$ cat src/rtl/uart_tx_fifo_if.sv
// Push-side handshake bundle for uart_tx_fifo: the sender drives the word and
// valid, the transmitter answers with ready (FIFO not full).
interface uart_tx_fifo_if #(
   parameter int DATA_BITS = 8
);
   logic [DATA_BITS-1:0] tx_din_i;
   logic                 tx_valid_i;
   logic                 tx_ready_o;

   modport master (output tx_din_i, output tx_valid_i, input tx_ready_o);
   modport slave  (input tx_din_i, input tx_valid_i, output tx_ready_o);
endinterface

$ cat src/rtl/uart_tx_fifo.sv
// UART transmitter with a transmit FIFO and back-to-back framing.
// Define UART_TX_PARITY_EN to build the optional even/odd parity bit.
module uart_tx_fifo #(
   parameter int CLKS_PER_BIT = 10,
   parameter int DATA_BITS    = 8,
   parameter int STOP_BITS    = 1,
   parameter int FIFO_DEPTH   = 4
) (
   input  logic                               clk_i,
   input  logic                               rstn_i,
   uart_tx_fifo_if.slave                      push,
   input  logic [1:0]                         parity_mode_i,
   output logic                               tx_o,
   output logic                               tx_active_o,
   output logic                               tx_done_tick_o,
   output logic [$clog2(FIFO_DEPTH+1)-1:0]    fifo_count_o
);
   localparam int TW = $clog2(CLKS_PER_BIT);
   localparam int BW = $clog2(DATA_BITS);
   localparam int PW = $clog2(FIFO_DEPTH);
   localparam int CW = $clog2(FIFO_DEPTH + 1);
   localparam logic [TW-1:0] TIMER_LAST = TW'(CLKS_PER_BIT - 1);
   localparam logic [BW-1:0] BIT_LAST   = BW'(DATA_BITS - 1);
   localparam logic          STOP_LAST  = (STOP_BITS == 2);
   localparam logic [CW-1:0] DEPTH_C    = CW'(FIFO_DEPTH);

`ifdef UART_TX_PARITY_EN
   typedef enum logic [2:0] {IDLE, START, DATA, PARITY, STOP} state_e;
`else
   typedef enum logic [2:0] {IDLE, START, DATA, STOP} state_e;
`endif

   state_e               state_q, state_d;
   logic [TW-1:0]        timer_q, timer_d;
   logic [BW-1:0]        bit_q, bit_d;
   logic                 stop_q, stop_d;
   logic [DATA_BITS-1:0] shift_q, shift_d;
   logic                 tx_q, tx_d;
   logic                 active_q, active_d;
   logic                 done_q, done_d;
   logic [PW-1:0]        wr_ptr_q, wr_ptr_d, rd_ptr_q, rd_ptr_d;
   logic [CW-1:0]        count_q, count_d;
   logic [DATA_BITS-1:0] mem_q [FIFO_DEPTH];
   logic                 pop, push_fire, bit_end, fifo_nonempty;
`ifdef UART_TX_PARITY_EN
   logic                 par_en_q, par_en_d, par_bit_q, par_bit_d;
`else
   logic                 unused_parity;
   assign unused_parity = ^parity_mode_i;
`endif

   assign push.tx_ready_o = (count_q != DEPTH_C);
   assign push_fire       = push.tx_valid_i && push.tx_ready_o;
   assign fifo_nonempty   = (count_q != '0);
   assign bit_end         = (timer_q == TIMER_LAST);

   always_comb begin
      // NOTE: every signal gets a default first so no path infers a latch.
      state_d  = state_q;
      timer_d  = timer_q + TW'(1);
      bit_d    = bit_q;
      stop_d   = stop_q;
      shift_d  = shift_q;
      tx_d     = tx_q;
      pop      = 1'b0;
`ifdef UART_TX_PARITY_EN
      par_en_d  = par_en_q;
      par_bit_d = par_bit_q;
`endif
      case (state_q)
         IDLE: begin
            timer_d = '0;
            if (fifo_nonempty) begin
               pop     = 1'b1;
               state_d = START;
               tx_d    = 1'b0;
            end
         end
         START: if (bit_end) begin
            state_d = DATA;
            timer_d = '0;
            tx_d    = shift_q[0];
         end
         DATA: if (bit_end) begin
            timer_d = '0;
            if (bit_q == BIT_LAST) begin
               bit_d   = '0;
               state_d = STOP;
               tx_d    = 1'b1;
`ifdef UART_TX_PARITY_EN
               if (par_en_q) begin
                  state_d = PARITY;
                  tx_d    = par_bit_q;
               end
`endif
            end else begin
               bit_d   = bit_q + BW'(1);
               shift_d = shift_q >> 1;
               tx_d    = shift_q[1];
            end
         end
`ifdef UART_TX_PARITY_EN
         PARITY: if (bit_end) begin
            state_d = STOP;
            timer_d = '0;
            tx_d    = 1'b1;
         end
`endif
         STOP: if (bit_end) begin
            timer_d = '0;
            if (stop_q == STOP_LAST) begin
               stop_d = 1'b0;
               // Chain straight into the next start bit: no idle high time.
               if (fifo_nonempty) begin
                  pop     = 1'b1;
                  state_d = START;
                  tx_d    = 1'b0;
               end else begin
                  state_d = IDLE;
               end
            end else begin
               stop_d = 1'b1;
            end
         end
         default: begin
            state_d = IDLE;
            timer_d = '0;
            tx_d    = 1'b1;
         end
      endcase

      if (pop) begin
         shift_d = mem_q[rd_ptr_q];
`ifdef UART_TX_PARITY_EN
         // Mode is sampled only here, so mid-frame changes wait for the next word.
         par_en_d  = (parity_mode_i == 2'b01) || (parity_mode_i == 2'b10);
         par_bit_d = (^mem_q[rd_ptr_q]) ^ parity_mode_i[1];
`endif
      end

      active_d = (state_d != IDLE);
      done_d   = (state_d == STOP) && (stop_d == STOP_LAST) && (timer_d == TIMER_LAST);
   end

   always_comb begin
      wr_ptr_d = push_fire ? wr_ptr_q + PW'(1) : wr_ptr_q;
      rd_ptr_d = pop ? rd_ptr_q + PW'(1) : rd_ptr_q;
      count_d  = count_q;
      case ({push_fire, pop})
         2'b10:   count_d = count_q + CW'(1);
         2'b01:   count_d = count_q - CW'(1);
         default: count_d = count_q;
      endcase
   end

   always_ff @(posedge clk_i or negedge rstn_i) begin
      if (!rstn_i) begin
         state_q  <= IDLE;
         timer_q  <= '0;
         bit_q    <= '0;
         stop_q   <= 1'b0;
         shift_q  <= '0;
         tx_q     <= 1'b1;
         active_q <= 1'b0;
         done_q   <= 1'b0;
         wr_ptr_q <= '0;
         rd_ptr_q <= '0;
         count_q  <= '0;
`ifdef UART_TX_PARITY_EN
         par_en_q  <= 1'b0;
         par_bit_q <= 1'b0;
`endif
      end else begin
         state_q  <= state_d;
         timer_q  <= timer_d;
         bit_q    <= bit_d;
         stop_q   <= stop_d;
         shift_q  <= shift_d;
         tx_q     <= tx_d;
         active_q <= active_d;
         done_q   <= done_d;
         wr_ptr_q <= wr_ptr_d;
         rd_ptr_q <= rd_ptr_d;
         count_q  <= count_d;
`ifdef UART_TX_PARITY_EN
         par_en_q  <= par_en_d;
         par_bit_q <= par_bit_d;
`endif
      end
   end

   // NOTE: storage is not reset; the pointers and count alone define validity.
   always_ff @(posedge clk_i) begin
      if (push_fire) mem_q[wr_ptr_q] <= push.tx_din_i;
   end

   assign tx_o           = tx_q;
   assign tx_active_o    = active_q;
   assign tx_done_tick_o = done_q;
   assign fifo_count_o   = count_q;
endmodule
$ cat src/flat_wrapper.sv
// flat-port wrapper written by rule: the top's interface ports become plain ports
module uart_tx_fifo_flat 
#(
   parameter int CLKS_PER_BIT = 10,
   parameter int DATA_BITS    = 8,
   parameter int STOP_BITS    = 1,
   parameter int FIFO_DEPTH   = 4
)
  (clk_i, rstn_i, parity_mode_i, tx_o, tx_active_o, tx_done_tick_o, fifo_count_o, push_tx_din_i, push_tx_valid_i, push_tx_ready_o);
  uart_tx_fifo_if #(.DATA_BITS(DATA_BITS)) push_i ();
  input  logic clk_i;
  input  logic rstn_i;
  input  logic [1:0] parity_mode_i;
  output logic tx_o;
  output logic tx_active_o;
  output logic tx_done_tick_o;
  output logic [$clog2(FIFO_DEPTH+1)-1:0] fifo_count_o;
  input wire logic [$bits(push_i.tx_din_i)-1:0] push_tx_din_i;
  input wire logic [$bits(push_i.tx_valid_i)-1:0] push_tx_valid_i;
  output wire logic [$bits(push_i.tx_ready_o)-1:0] push_tx_ready_o;
  assign push_i.tx_din_i = push_tx_din_i;
  assign push_i.tx_valid_i = push_tx_valid_i;
  assign push_tx_ready_o = push_i.tx_ready_o;
  uart_tx_fifo #(.CLKS_PER_BIT(CLKS_PER_BIT), .DATA_BITS(DATA_BITS), .STOP_BITS(STOP_BITS), .FIFO_DEPTH(FIFO_DEPTH)) u_core (.clk_i(clk_i), .rstn_i(rstn_i), .push(push_i), .parity_mode_i(parity_mode_i), .tx_o(tx_o), .tx_active_o(tx_active_o), .tx_done_tick_o(tx_done_tick_o), .fifo_count_o(fifo_count_o));
endmodule
$ cat config.mk
export PLATFORM = ihp-sg13g2
export DESIGN_NAME = uart_tx_fifo_flat
export DESIGN_NICKNAME = d
export VERILOG_FILES = /design/src/rtl/uart_tx_fifo_if.sv /design/src/rtl/uart_tx_fifo.sv /design/src/flat_wrapper.sv
export SDC_FILE = /design/constraint.sdc
export NUM_CORES = 1
export LEC_CHECK = 0
export ABC_AREA = 1
export ABC_CLOCK_PERIOD_IN_PS = 1900
export BUFFER_PORTS_ARGS = -buffer_cell sg13g2_buf_2
export CAP_MARGIN = 20
export CORE_UTILIZATION = 45
export DETAILED_ROUTE_END_ITERATION = 12
export PLACE_DENSITY = 0.68
export RECOVER_POWER = 50
export SYNTH_ARGS = -nofsm -noshare
export SYNTH_HDL_FRONTEND = slang
export SYNTH_SLANG_ARGS = --single-unit
export TNS_END_PERCENT = 20
$ cat constraint.sdc
create_clock -name clk_i -period 1.9 [get_ports clk_i]
set_input_delay 0.095 -clock clk_i [delete_from_list [all_inputs] [get_ports clk_i]]
set_output_delay 0.095 -clock clk_i [all_outputs]
set_load 0.02 [all_outputs]
; ---- After elaboration in Yosys (flattened, before gate mapping)
; Memory sizes are Yosys's and may differ from the RTL's.
; Cells that the tools add are included.
; W data, S select, Z words.
[totals]
ramBits = 32
regBits = 29
wordCells = 79
memories = 1
latchBits = 0
romBits = 0
[classes]
multipliers = 0
n_lt_le_gt_ge = 0
mux = 32
n_bitwise = 1
eq_ne = 15
n_div = 0
n_shift = 0
n_addsub = 6
n_reduce_logical = 13
[memory_table]
columns = name, depth, word_bits, rd, rd_ports_with_merged_regs, write_ports, line
row1 = u_core.mem_q, 4, 8, 1, 0, 1, uart_tx_fifo.sv:43  ; logic [DATA_BITS-1:0] mem_q [FIFO_DEPTH];
[ops]
columns = op, n
row1 = $mux W8, 4
row2 = $mux W3, 7
row3 = $mux W1, 15
row4 = $pmux W3 S4, 1
row5 = $eq A3 B2 Y1 const B, 3
row6 = $eq A4 B4 Y1 const B, 2
row7 = $mux W4, 2
row8 = $ne A2 B1 Y1 const B, 4
row9 = $add A3 B1 Y3 const B, 2
row10 = $pmux W3 S2, 1
row11 = $reduce_bool A2 Y1, 3
row12 = $reduce_bool A3 Y1, 2
row13 = $add A2 B1 Y2 const B, 2
row14 = $add A4 B1 Y4 const B, 1
row15 = $pmux W1 S4, 1
row16 = $reduce_and A4 Y1, 1
row17 = $eq A3 B1 Y1 const B, 1
row18 = $eq A3 B3 Y1 const B, 1
row19 = $logic_and A1 B1 Y1, 3
row20 = $logic_not A3 Y1, 1
row21 = $ne A3 B3 Y1 const B, 1
row22 = $reduce_and A3 Y1, 1
row23 = $reduce_or A3 Y1, 1
row24 = $sub A3 B1 Y3 const B, 1
row25 = 6 further kinds, 6

; ---- Longest topological paths before layout
; Gate-level depths: netlist of run 1.
[depth]
ltp_word = 8
mapped_depth = 9
mapped_depth_nobuf = 9

; ---- Worst setup path before layout of run 1
; Ideal clock, no wire load.
[synth_timing]
path_kind = register -> register
start = register u_core.count_q[0] (netlist: u_core.fifo_count_o[0])
end = memory u_core.mem_q[3][0]
setup_slack_ps = 881
arrival_ps = 893
stages_incl_launch_ff = 9
path_cell_list = dfrbpq_1 > nor2_2 > nand2_2 > nand2_2 > inv_4 > nand3_1 > buf_2 > buf_8 > o21ai_1
[synth_between]
elab_chain_len = 4
[synth_lines]
columns = item, line
row1 = "start, declared", uart_tx_fifo.sv:42  ; logic [CW-1:0] count_q, count_d;
row2 = "start signal, assigned", uart_tx_fifo.sv:184  ; count_q <= count_d;
row3 = $ne A3 B3 Y1, uart_tx_fifo.sv:52  ; assign push.tx_ready_o = (count_q != DEPTH_C);
row4 = via push_tx_ready_o, flat_wrapper.sv:20  ; output wire logic [$bits(push_i.tx_ready_o)-1:0] push_tx_ready_o;
row5 = $logic_and A1 B1 Y1, uart_tx_fifo.sv:53  ; assign push_fire = push.tx_valid_i && push.tx_ready_o;
row6 = $mux W1, uart_tx_fifo.sv:194  ; if (push_fire) mem_q[wr_ptr_q] <= push.tx_din_i;
row7 = $mux W1 (implied by the code), uart_tx_fifo.sv:194
row8 = "end, declared", uart_tx_fifo.sv:43
; The timed path passes the listed nets, and every way through them passes these cells.

; ---- Worst setup path after layout of run 1
[layout_timing]
start = register u_core.timer_q[0]
end = register u_core.shift_q[5]
[layout_between]
elab_chain_len = 5
elab_cells_between_ends = 8
classes_between = 2 x eq/ne / 3 x mux / 3 x reduce/logical
[layout_lines]
columns = item, line
row1 = "start, declared", uart_tx_fifo.sv:34  ; logic [TW-1:0] timer_q, timer_d;
row2 = "start signal, assigned", uart_tx_fifo.sv:175  ; timer_q <= timer_d;
row3 = $eq A4 B4 Y1 *, uart_tx_fifo.sv:55  ; assign bit_end = (timer_q == TIMER_LAST);
row4 = $mux W1, uart_tx_fifo.sv:109  ; STOP: if (bit_end) begin
row5 = $pmux W1 S2, uart_tx_fifo.sv:70  ; case (state_q)
row6 = $ne A2 B1 Y1 (no source line) / $reduce_bool A2 Y1 (equally long branches), --
row7 = $reduce_and A3 Y1 (no source line), --
row8 = "end signal, assigned", uart_tx_fifo.sv:178  ; shift_q <= shift_d;
row9 = "end, declared", uart_tx_fifo.sv:37  ; logic [DATA_BITS-1:0] shift_q, shift_d;
; Every way passes the cells marked *; elsewhere a longest branch is shown, timed or not.
; A chain may end at the register's enable or synchronous reset.

==> results of run 1 <==
## path summary, 6_finish.rpt
| check | start | to | slack (ps) | depth (start not counted) |
|---|---|---|---|---|
| max | u_core.timer_q[0] | u_core.shift_q[5] | 510 | 9 |
| min | push_tx_din_i[7] | u_core.mem_q[1][7] | 20 | 3 |
| max reg2reg | u_core.timer_q[0] | u_core.shift_q[5] | 510 | 9 |
| min reg2reg | u_core.bit_q[1] | u_core.bit_q[1] | 290 | 1 |
| max in group asynchronous | rstn_i | u_core.bit_q[0] | 980 | 4 |
| min in group asynchronous | rstn_i | u_core.fifo_count_o[0] | 410 | 2 |
## cells by family after synthesis
kind of cell	after synthesis	share of synthesized area
xor gates and xnor gates	10	0.0282
AOI/OAI and AO/OA	83	0.149
and+or+nand+nor	109	0.176
buffers and inverters	52	0.0813
other	1	0.00141
DFF	59	0.561
muxes	1	0.00352
## per-layer routing
layer | global-route usage | up-vias | routed length [µm]
Metal1 | - | 1204 | -
Metal2 | 0.144 | 958 | 4140
Metal3 | 0.0905 | 18 | 3370
Metal4 | 0 | 0 | 58
Metal5 | 0 | - | 0
## layout by cell type (no fill, tap or decap)
cell / Yosys / routed
xnor2_1: 7 / 7
buf_1: 0 / 26
nand2_1: 53 / 58
inv_1: 35 / 42
dlygate4sd3_1: 0 / 9
xor2_1: 3 / 3
nand3_1: 11 / 11
a22oi_1: 5 / 5
mux2_1: 1 / 1
nor2_1: 11 / 13
buf_2: 7 / 10
and2_1: 2 / 2
and3_1: 1 / 1
nor4_1: 1 / 1
nor3_1: 5 / 5
nor2b_1: 4 / 5
nand2_2: 8 / 3
buf_8: 5 / 16
nor2_2: 5 / 3
o21ai_1: 57 / 57
inv_4: 1 / 1
dfrbpq_1: 59 / 59
buf_4: 1 / 1
a21oi_1: 19 / 19
nand2b_1: 7 / 7
tiehi: 1 / 32
inv_2: 3 / 1
a21o_1: 2 / 2
## flip-flops by register name (all words and copies together), names as in the netlist
| register | flops |
|---|---|
| u_core.mem_q | 32 |
| u_core.shift_q | 8 |
| u_core.timer_q | 4 |
| u_core.bit_q | 3 |
| u_core.fifo_count_o | 3 |
| u_core.rd_ptr_q | 2 |
| u_core.state_q | 2 |
| u_core.wr_ptr_q | 2 |
| u_core.tx_active_o | 1 |
| u_core.tx_done_tick_o | 1 |
| u_core.tx_o | 1 |
## stage by stage
stage	utilization	power, mW	worst slack, ps	cells	hold slack (ps)
final	0.551	3.83	510	400	19.3
after global placement	0.504	2.83	668	369	274
after detailed placement	0.504	2.86	650	369	280
after CTS	0.556	3.87	638	400	5.86
after global routing	0.551	4.03	353	400	10.9
after floorplan	-	2.73	881	346	192
## timing repair
action / in CTS / in global routing
hold endpoints to repair: 22 / 0
gates resized for setup: 0 / 0
hold buffers: 9 / 0
## worst reg2reg max path, stage delays in order (launching register included)
cell and delay, ps:
dfrbpq_1 220, nand2_1 60, inv_1 50, nand2_1 120, nand2_1 130, nand2_1 170
buf_1 170, buf_1 150, a21o_1 140, a21oi_1 60
## power breakdown
group | switching [mW] | internal (mW) | total (mW)
sequential | 0.127 | 2.16 | 2.29
clock | 0.355 | 0.641 | 0.995
combinational | 0.324 | 0.228 | 0.552
## area by class of cell
cell class                 instances  area, µm²  share of cell area
sequential                        59       2890               0.482
clock inverter                     5       27.2             0.00454
clock buffer                      17        392              0.0654
multi-input combinational        203       1810               0.302
timing repair buffer              45        426              0.0711
tie                               32        232              0.0387
inverter                          39        220              0.0366
==> flow_metrics.py, run 1 <==
metrics = {
    "status": {
        "status": "finished with violations",
        "failed_checks": "fanout limit",
    },
    "worst_setup_path": {
        "critical_path_arrival_ps": 1590,
        "cp_num_buf_inv": 3,
        "crit_slowest_cell": "dfrbpq_1",
        "max_stage_delay_ps": 220,
        "crit_fanout": 6,
        "start_kind": "flop",
        "crit_path_end_kind": "flop",
        "crit_type": "flop to flop",
        "cp_common_cell": "nand2_1",
        "crit_family": "simple AND/OR/NAND/NOR gates",
        "required_ps": 2100,
        "path_cells": "nand2_1 -> inv_1 -> nand2_1 -> nand2_1 -> nand2_1 -> buf_1 -> buf_1 -> a21o_1 -> a21oi_1",
    },
    "detailed_routing": {
        "wirelength_um": 7570,
        "wl_per_cell_um": 18.9,
        "ant_nets": 0,
        "drt_iter0_drc": 86,
        "drcViolationCount": 0,
        "via_count": 2180,
        "dr.pass1.iters": 4,
        "viasPerCell": 5.45,
    },
    "synth": {
        "synth-seq-cells": 59,
        "syn-cell-area_um2": 5150,
        "netlist.top_cell.by_area": "dfrbpq_1",
        "syn_area_per_cell_um2": 16.4,
        "ys_top_cells_by_count": "dfrbpq_1 (59), o21ai_1 (57), nand2_1 (53)",
        "synth_flop_cell": "dfrbpq_1",
        "yosysWarnings": 1,
        "yosysSeqAreaShare": 0.561,
        "synth.most_common_cell": "dfrbpq_1",
        "netlist_instances": 315,
        "yosysUniqueCellTypes": 27,
        "synth_area_leaders": "dfrbpq_1 (56%), o21ai_1 (10%), nand2_1 (7.5%)",
        "synth_top_area_share": 0.561,
    },
    "floorplanning": {
        "fp.dieH_um": 142,
        "start_util": 0.474,
        "die_x_um": 142,
        "row_count": 27,
        "coreArea_um2": 10900,
        "taps": 0,
        "dieArea_um2": 20200,
        "ios": 20,
    },
    "timing": {
        "fmax_mhz": 719,
        "min_period_ps": 1390,
        "fin_tns_setup_ps": 0,
        "worstMarginPinSlew_ps": 306,
        "setup_viol": 0,
        "fin_worst_skew_ps": 3.47,
        "drv_fanout": 1,
        "slew_viol_final": 0,
        "rsz0062_at_grt": "no",
        "fin_crit_sh": 0.732,
        "slew-limit-headroom": 0.878,
        "hold_viol_final": 0,
    },
    "flow_run": {
        "maxCapViolCount": 0,
    },
    "finish": {
        "drive_gt1_frac": 0.0875,
        "nNetsFinal": 410,
        "diodes": 0,
        "fillers": 618,
        "final_area_um2": 6000,
        "syn2layout_area_growth_pct": 16.3,
    },
    "clock_tree": {
        "clock_latency_ps": 330,
        "numCtsBuffers": 17,
        "cts_max_level": 4,
        "cts_buffer_depth": 2,
        "cts.sinks": 59,
        "cts_setup_buffers": 0,
        "clk_pin_slew_ps": 30,
        "cts_root_buf": "buf_4",
        "tritoncts": "built",
    },
    "global_route": {
        "grt-ovfl-total": 0,
        "grt_max_degree": 17,
        "grt_pass1_vias": 2254,
        "grt_usage": 0.0572,
        "antenna_found_initial": 0,
        "grt_pass1_wl_um": 12800,
    },
    "worst_hold_path": {
        "holdCritPathClass": "input pin to flop",
    },
    "place": {
        "gp_congestion": 0.460,
        "hpwl_um": 5640,
        "port_buffers": 17,
        "dpl_cell_area_um2": 5480,
    },
    "power": {
        "power_density_nw_per_um2": 639,
        "ir_worst_vdd_v": 0.00816,
        "power.leakage_nw": 335,
    },
}
Note: power is estimated with default switching activity, not from simulation.
==> inputs of run 2 (changes only) <==
--- a/config.mk
+++ b/config.mk
@@ -5,13 +5,13 @@
 export SDC_FILE = /design/constraint.sdc
 export NUM_CORES = 1
 export LEC_CHECK = 0
-export ABC_AREA = 1
-export ABC_CLOCK_PERIOD_IN_PS = 1900
+export ABC_AREA = 0
+export ABC_CLOCK_PERIOD_IN_PS = 1400
 export BUFFER_PORTS_ARGS = -buffer_cell sg13g2_buf_2
 export CAP_MARGIN = 20
 export CORE_UTILIZATION = 45
 export DETAILED_ROUTE_END_ITERATION = 12
-export PLACE_DENSITY = 0.68
+export PLACE_DENSITY = 0.69
 export RECOVER_POWER = 50
 export SYNTH_ARGS = -nofsm -noshare
 export SYNTH_HDL_FRONTEND = slang
==> constraint.sdc (replaced) <==
create_clock -name clk_i -period 1.4 [get_ports clk_i]
set_input_delay 0.07 -clock clk_i [delete_from_list [all_inputs] [get_ports clk_i]]
set_output_delay 0.07 -clock clk_i [all_outputs]
set_load 0.02 [all_outputs]
==> run 2 against run 1 <==
Effect of this change: the flow still finishes with violations (fanout limit); final cell count shrank 28%; sequential share of layout area up 0.47 points; design area is 0.97% lower; total power is 83% higher; sequential power is 66% higher; clock power grew 36%; die area fell by 2.9%; core utilization rose by 0.47 points; worst setup slack got worse by 370 ps; non-clock buffer count shrank 3; critical path type unchanged.
==> flow_metrics.py, run 2 <==
metrics = {
    "status": {
        "status": "finished with violations",
        "failed_checks": "fanout limit",
    },
    "power": {
        "p_total_mw": 7.01,
        "power.internal_mw": 5.47,
        "comb_power_share": 0.265,
        "power_density_nw_per_um2": 1180,
        "pwr-share-clk": 0.192,
        "seqPwrFrac": 0.543,
        "power.leakage_nw": 337,
        "power.share.switching": 0.219,
        "ir_worst_vdd_v": 0.0117,
        "power_switching_mw": 1.53,
    },
    "detailed_routing": {
        "dr.pass1.iters": 4,
        "drcViolationCount": 0,
        "wl_per_cell_um": 23.0,
        "viasPerCell": 5.69,
        "via_count": 1634,
        "drt_iter0_drc": 86,
        "ant_nets": 0,
        "wirelength_um": 6610,
    },
    "synth": {
        "netlist.top_cell.by_area": "dfrbpq_1",
        "synthSimpleGateAreaFrac": 0.0762,
        "synth_compound_area_frac": 0.0245,
        "synth-xor-area-share": 0.0410,
        "syn_area_per_cell_um2": 24.6,
        "synth-seq-cells": 59,
        "synth.most_common_cell": "dfrbpq_1",
        "ys_top_cells_by_count": "dfrbpq_1 (59), mux2_1 (49), xnor2_1 (13)",
        "synth_area_leaders": "dfrbpq_1 (58%), mux2_1 (18%), mux4_1 (6.2%)",
        "yosysWarnings": 1,
        "synth_flop_cell": "dfrbpq_1",
        "synth_comb_area_leader": "multiplexers",
        "netlist_instances": 201,
        "synthMuxAreaShare": 0.245,
        "synth_top_area_share": 0.584,
        "syn-cell-area_um2": 4950,
        "yosysSeqAreaShare": 0.584,
        "yosysUniqueCellTypes": 30,
    },
    "worst_setup_path": {
        "crit_path_end_kind": "flop",
        "timing.rr.start": "u_core.fifo_count_o[1]",
        "path_depth": 4,
        "reg2reg_slack_ps": 140,
        "crit_fanout": 8,
        "path_cells": "nor2_1 -> a21oi_2 -> nand3b_1 -> mux2_1",
        "reg2reg_to": "u_core.mem_q[2][4]",
        "critical_path_arrival_ps": 1470,
        "start_kind": "flop",
        "crit_slowest_cell": "nand3b_1",
        "cp_num_buf_inv": 0,
        "max_stage_delay_ps": 490,
        "required_ps": 1610,
        "crit_family": "simple AND/OR/NAND/NOR gates",
        "rr_worst_depth": 4,
        "crit_type": "flop to flop",
    },
    "timing": {
        "worstMarginPinSlew_ps": 572,
        "fin_crit_sh": 0.897,
        "slew_viol_final": 0,
        "min_period_ps": 1260,
        "timing.hold.ws_ps": 43.1,
        "hold_viol_final": 0,
        "setup_slack_ps": 144,
        "fmax_mhz": 796,
        "setup_viol": 0,
        "fin_worst_skew_ps": 6.07,
        "rsz0062_at_grt": "no",
        "slew-limit-headroom": 0.772,
        "drv_fanout": 1,
        "fin_tns_setup_ps": 0,
    },
    "floorplanning": {
        "coreArea_um2": 10700,
        "row_count": 27,
        "taps": 0,
        "fp.dieH_um": 140,
        "dieArea_um2": 19600,
        "die_x_um": 140,
        "start_util": 0.464,
        "ios": 20,
    },
    "place": {
        "gp_congestion": 0.456,
        "post-place-cells": 255,
        "port_buffers": 17,
        "dpl_cell_area_um2": 5380,
        "hpwl_um": 4660,
        "dpl_worst_slack_ps": 66.2,
    },
    "finish": {
        "diodes": 0,
        "syn2layout_area_growth_pct": 19.9,
        "postLayoutCoreUtil": 0.556,
        "largest-register": "u_core.mem_q",
        "final_area_um2": 5940,
        "final_common_cell": "dfrbpq_1",
        "instances_no_fill": 287,
        "largest_reg_flops": 32,
        "reg_top3": "u_core.mem_q x32, u_core.shift_q x8, u_core.timer_q x4",
        "drive_gt1_frac": 0.122,
        "fillers": 549,
        "nNetsFinal": 297,
        "layout_common_cells": "dfrbpq_1 (59), mux2_1 (49), tiehi (32)",
    },
    "worst_hold_path": {
        "hp-start": "push_tx_valid_i",
        "min_path_cells": 4,
        "min_to": "u_core.fifo_count_o[2]",
        "holdCritPathClass": "input pin to flop",
    },
    "clock_tree": {
        "clk_pin_slew_ps": 30,
        "cts.sinks": 59,
        "cts_root_buf": "buf_4",
        "clock_latency_ps": 330,
        "numCtsBuffers": 17,
        "tritoncts": "built",
        "cts_max_level": 4,
        "cts_buffer_depth": 2,
    },
    "global_route": {
        "antenna_found_initial": 0,
        "grt_usage": 0.0522,
        "grt-ovfl-total": 0,
        "grt_pass1_wl_um": 11100,
        "grt_pass1_vias": 1820,
        "grt_max_degree": 17,
    },
    "flow_run": {
        "maxCapViolCount": 0,
    },
}
-- run 2: cell types whose count changed in the layout (fill, tap and decap cells not counted), moves of 5 or more --
cell / previous run / this run
mux4_1: 0 / 8
nand2_1: 58 / 8
buf_1: 26 / 19
nand2b_1: 7 / 2
xnor2_1: 7 / 13
o21ai_1: 57 / 4
a21oi_1: 19 / 2
inv_1: 42 / 12
mux2_1: 1 / 49
-- run 2: how the worst max path moves through the flow --
| stage | startpoint | slack [ps] | endpoint |
|---|---|---|---|
| global placement | u_core.fifo_count_o[1] | 90 | u_core.mem_q[2][3] |
| floorplan | u_core.fifo_count_o[0] | 230 | u_core.mem_q[0][0] |
| detailed placement | u_core.fifo_count_o[1] | 70 | u_core.mem_q[2][4] |
| finish | u_core.fifo_count_o[1] | 140 | u_core.mem_q[2][4] |
| CTS | u_core.fifo_count_o[1] | 60 | u_core.mem_q[2][4] |
| global route | u_core.fifo_count_o[1] | 30 | u_core.mem_q[2][4] |
-- run 2: tightest hold or removal path: cells and delay by family --
family                 cells  cell delay, ps
multiplexers               1             100
buffers and inverters      1              70
AND/OR/NAND/NOR            1              50
XOR/XNOR                   1              50
-- run 2: what timing repair did --
action	in CTS	in global routing
endpoints found under the setup margin	0	16
hold endpoints to repair	35	0
hold buffers	9	0
resized for setup	0	1
setup buffers	0	1
-- run 2: cell families (layout without fill, tap and decap cells) --
kind of cell,Yosys count,count (layout)
buffers and inverters,16,71
other,1,32
multiplexers,58,58
flip-flops,59,59
AND/OR/NAND/NOR,41,41
AO/OA/AOI/OAI,12,12
XOR/XNOR,14,14
-- run 2: power by group through the flow --
stage	sequential, mW	combinational (mW)	clock, mW
2_1_floorplan	3.72	1.55	0
3_3_place_gp	3.82	1.83	0
3_5_place_dp	3.84	1.86	0
4_1_cts	3.82	1.89	1.37
5_1_grt	3.89	2.04	1.46
6_report	3.80	1.85	1.35
-- run 2: layout make-up --
class                   count  area (µm²)  share of cell area
clock buffers              17         392              0.0660
clock inverters             5        27.2             0.00458
inverters                   7        38.1             0.00642
multi-input cells         125        1920               0.323
flip-flops and latches     59        2890               0.487
tie cells                  32         232              0.0391
repair buffers             42         441              0.0742
-- run 2: layer usage --
metal	track usage	vias up	wire, µm
Metal4	0.000238	0	29
Metal2	0.134	711	3670
Metal3	0.0810	15	2900
Metal1	-	908	-
Metal5	0	-	0
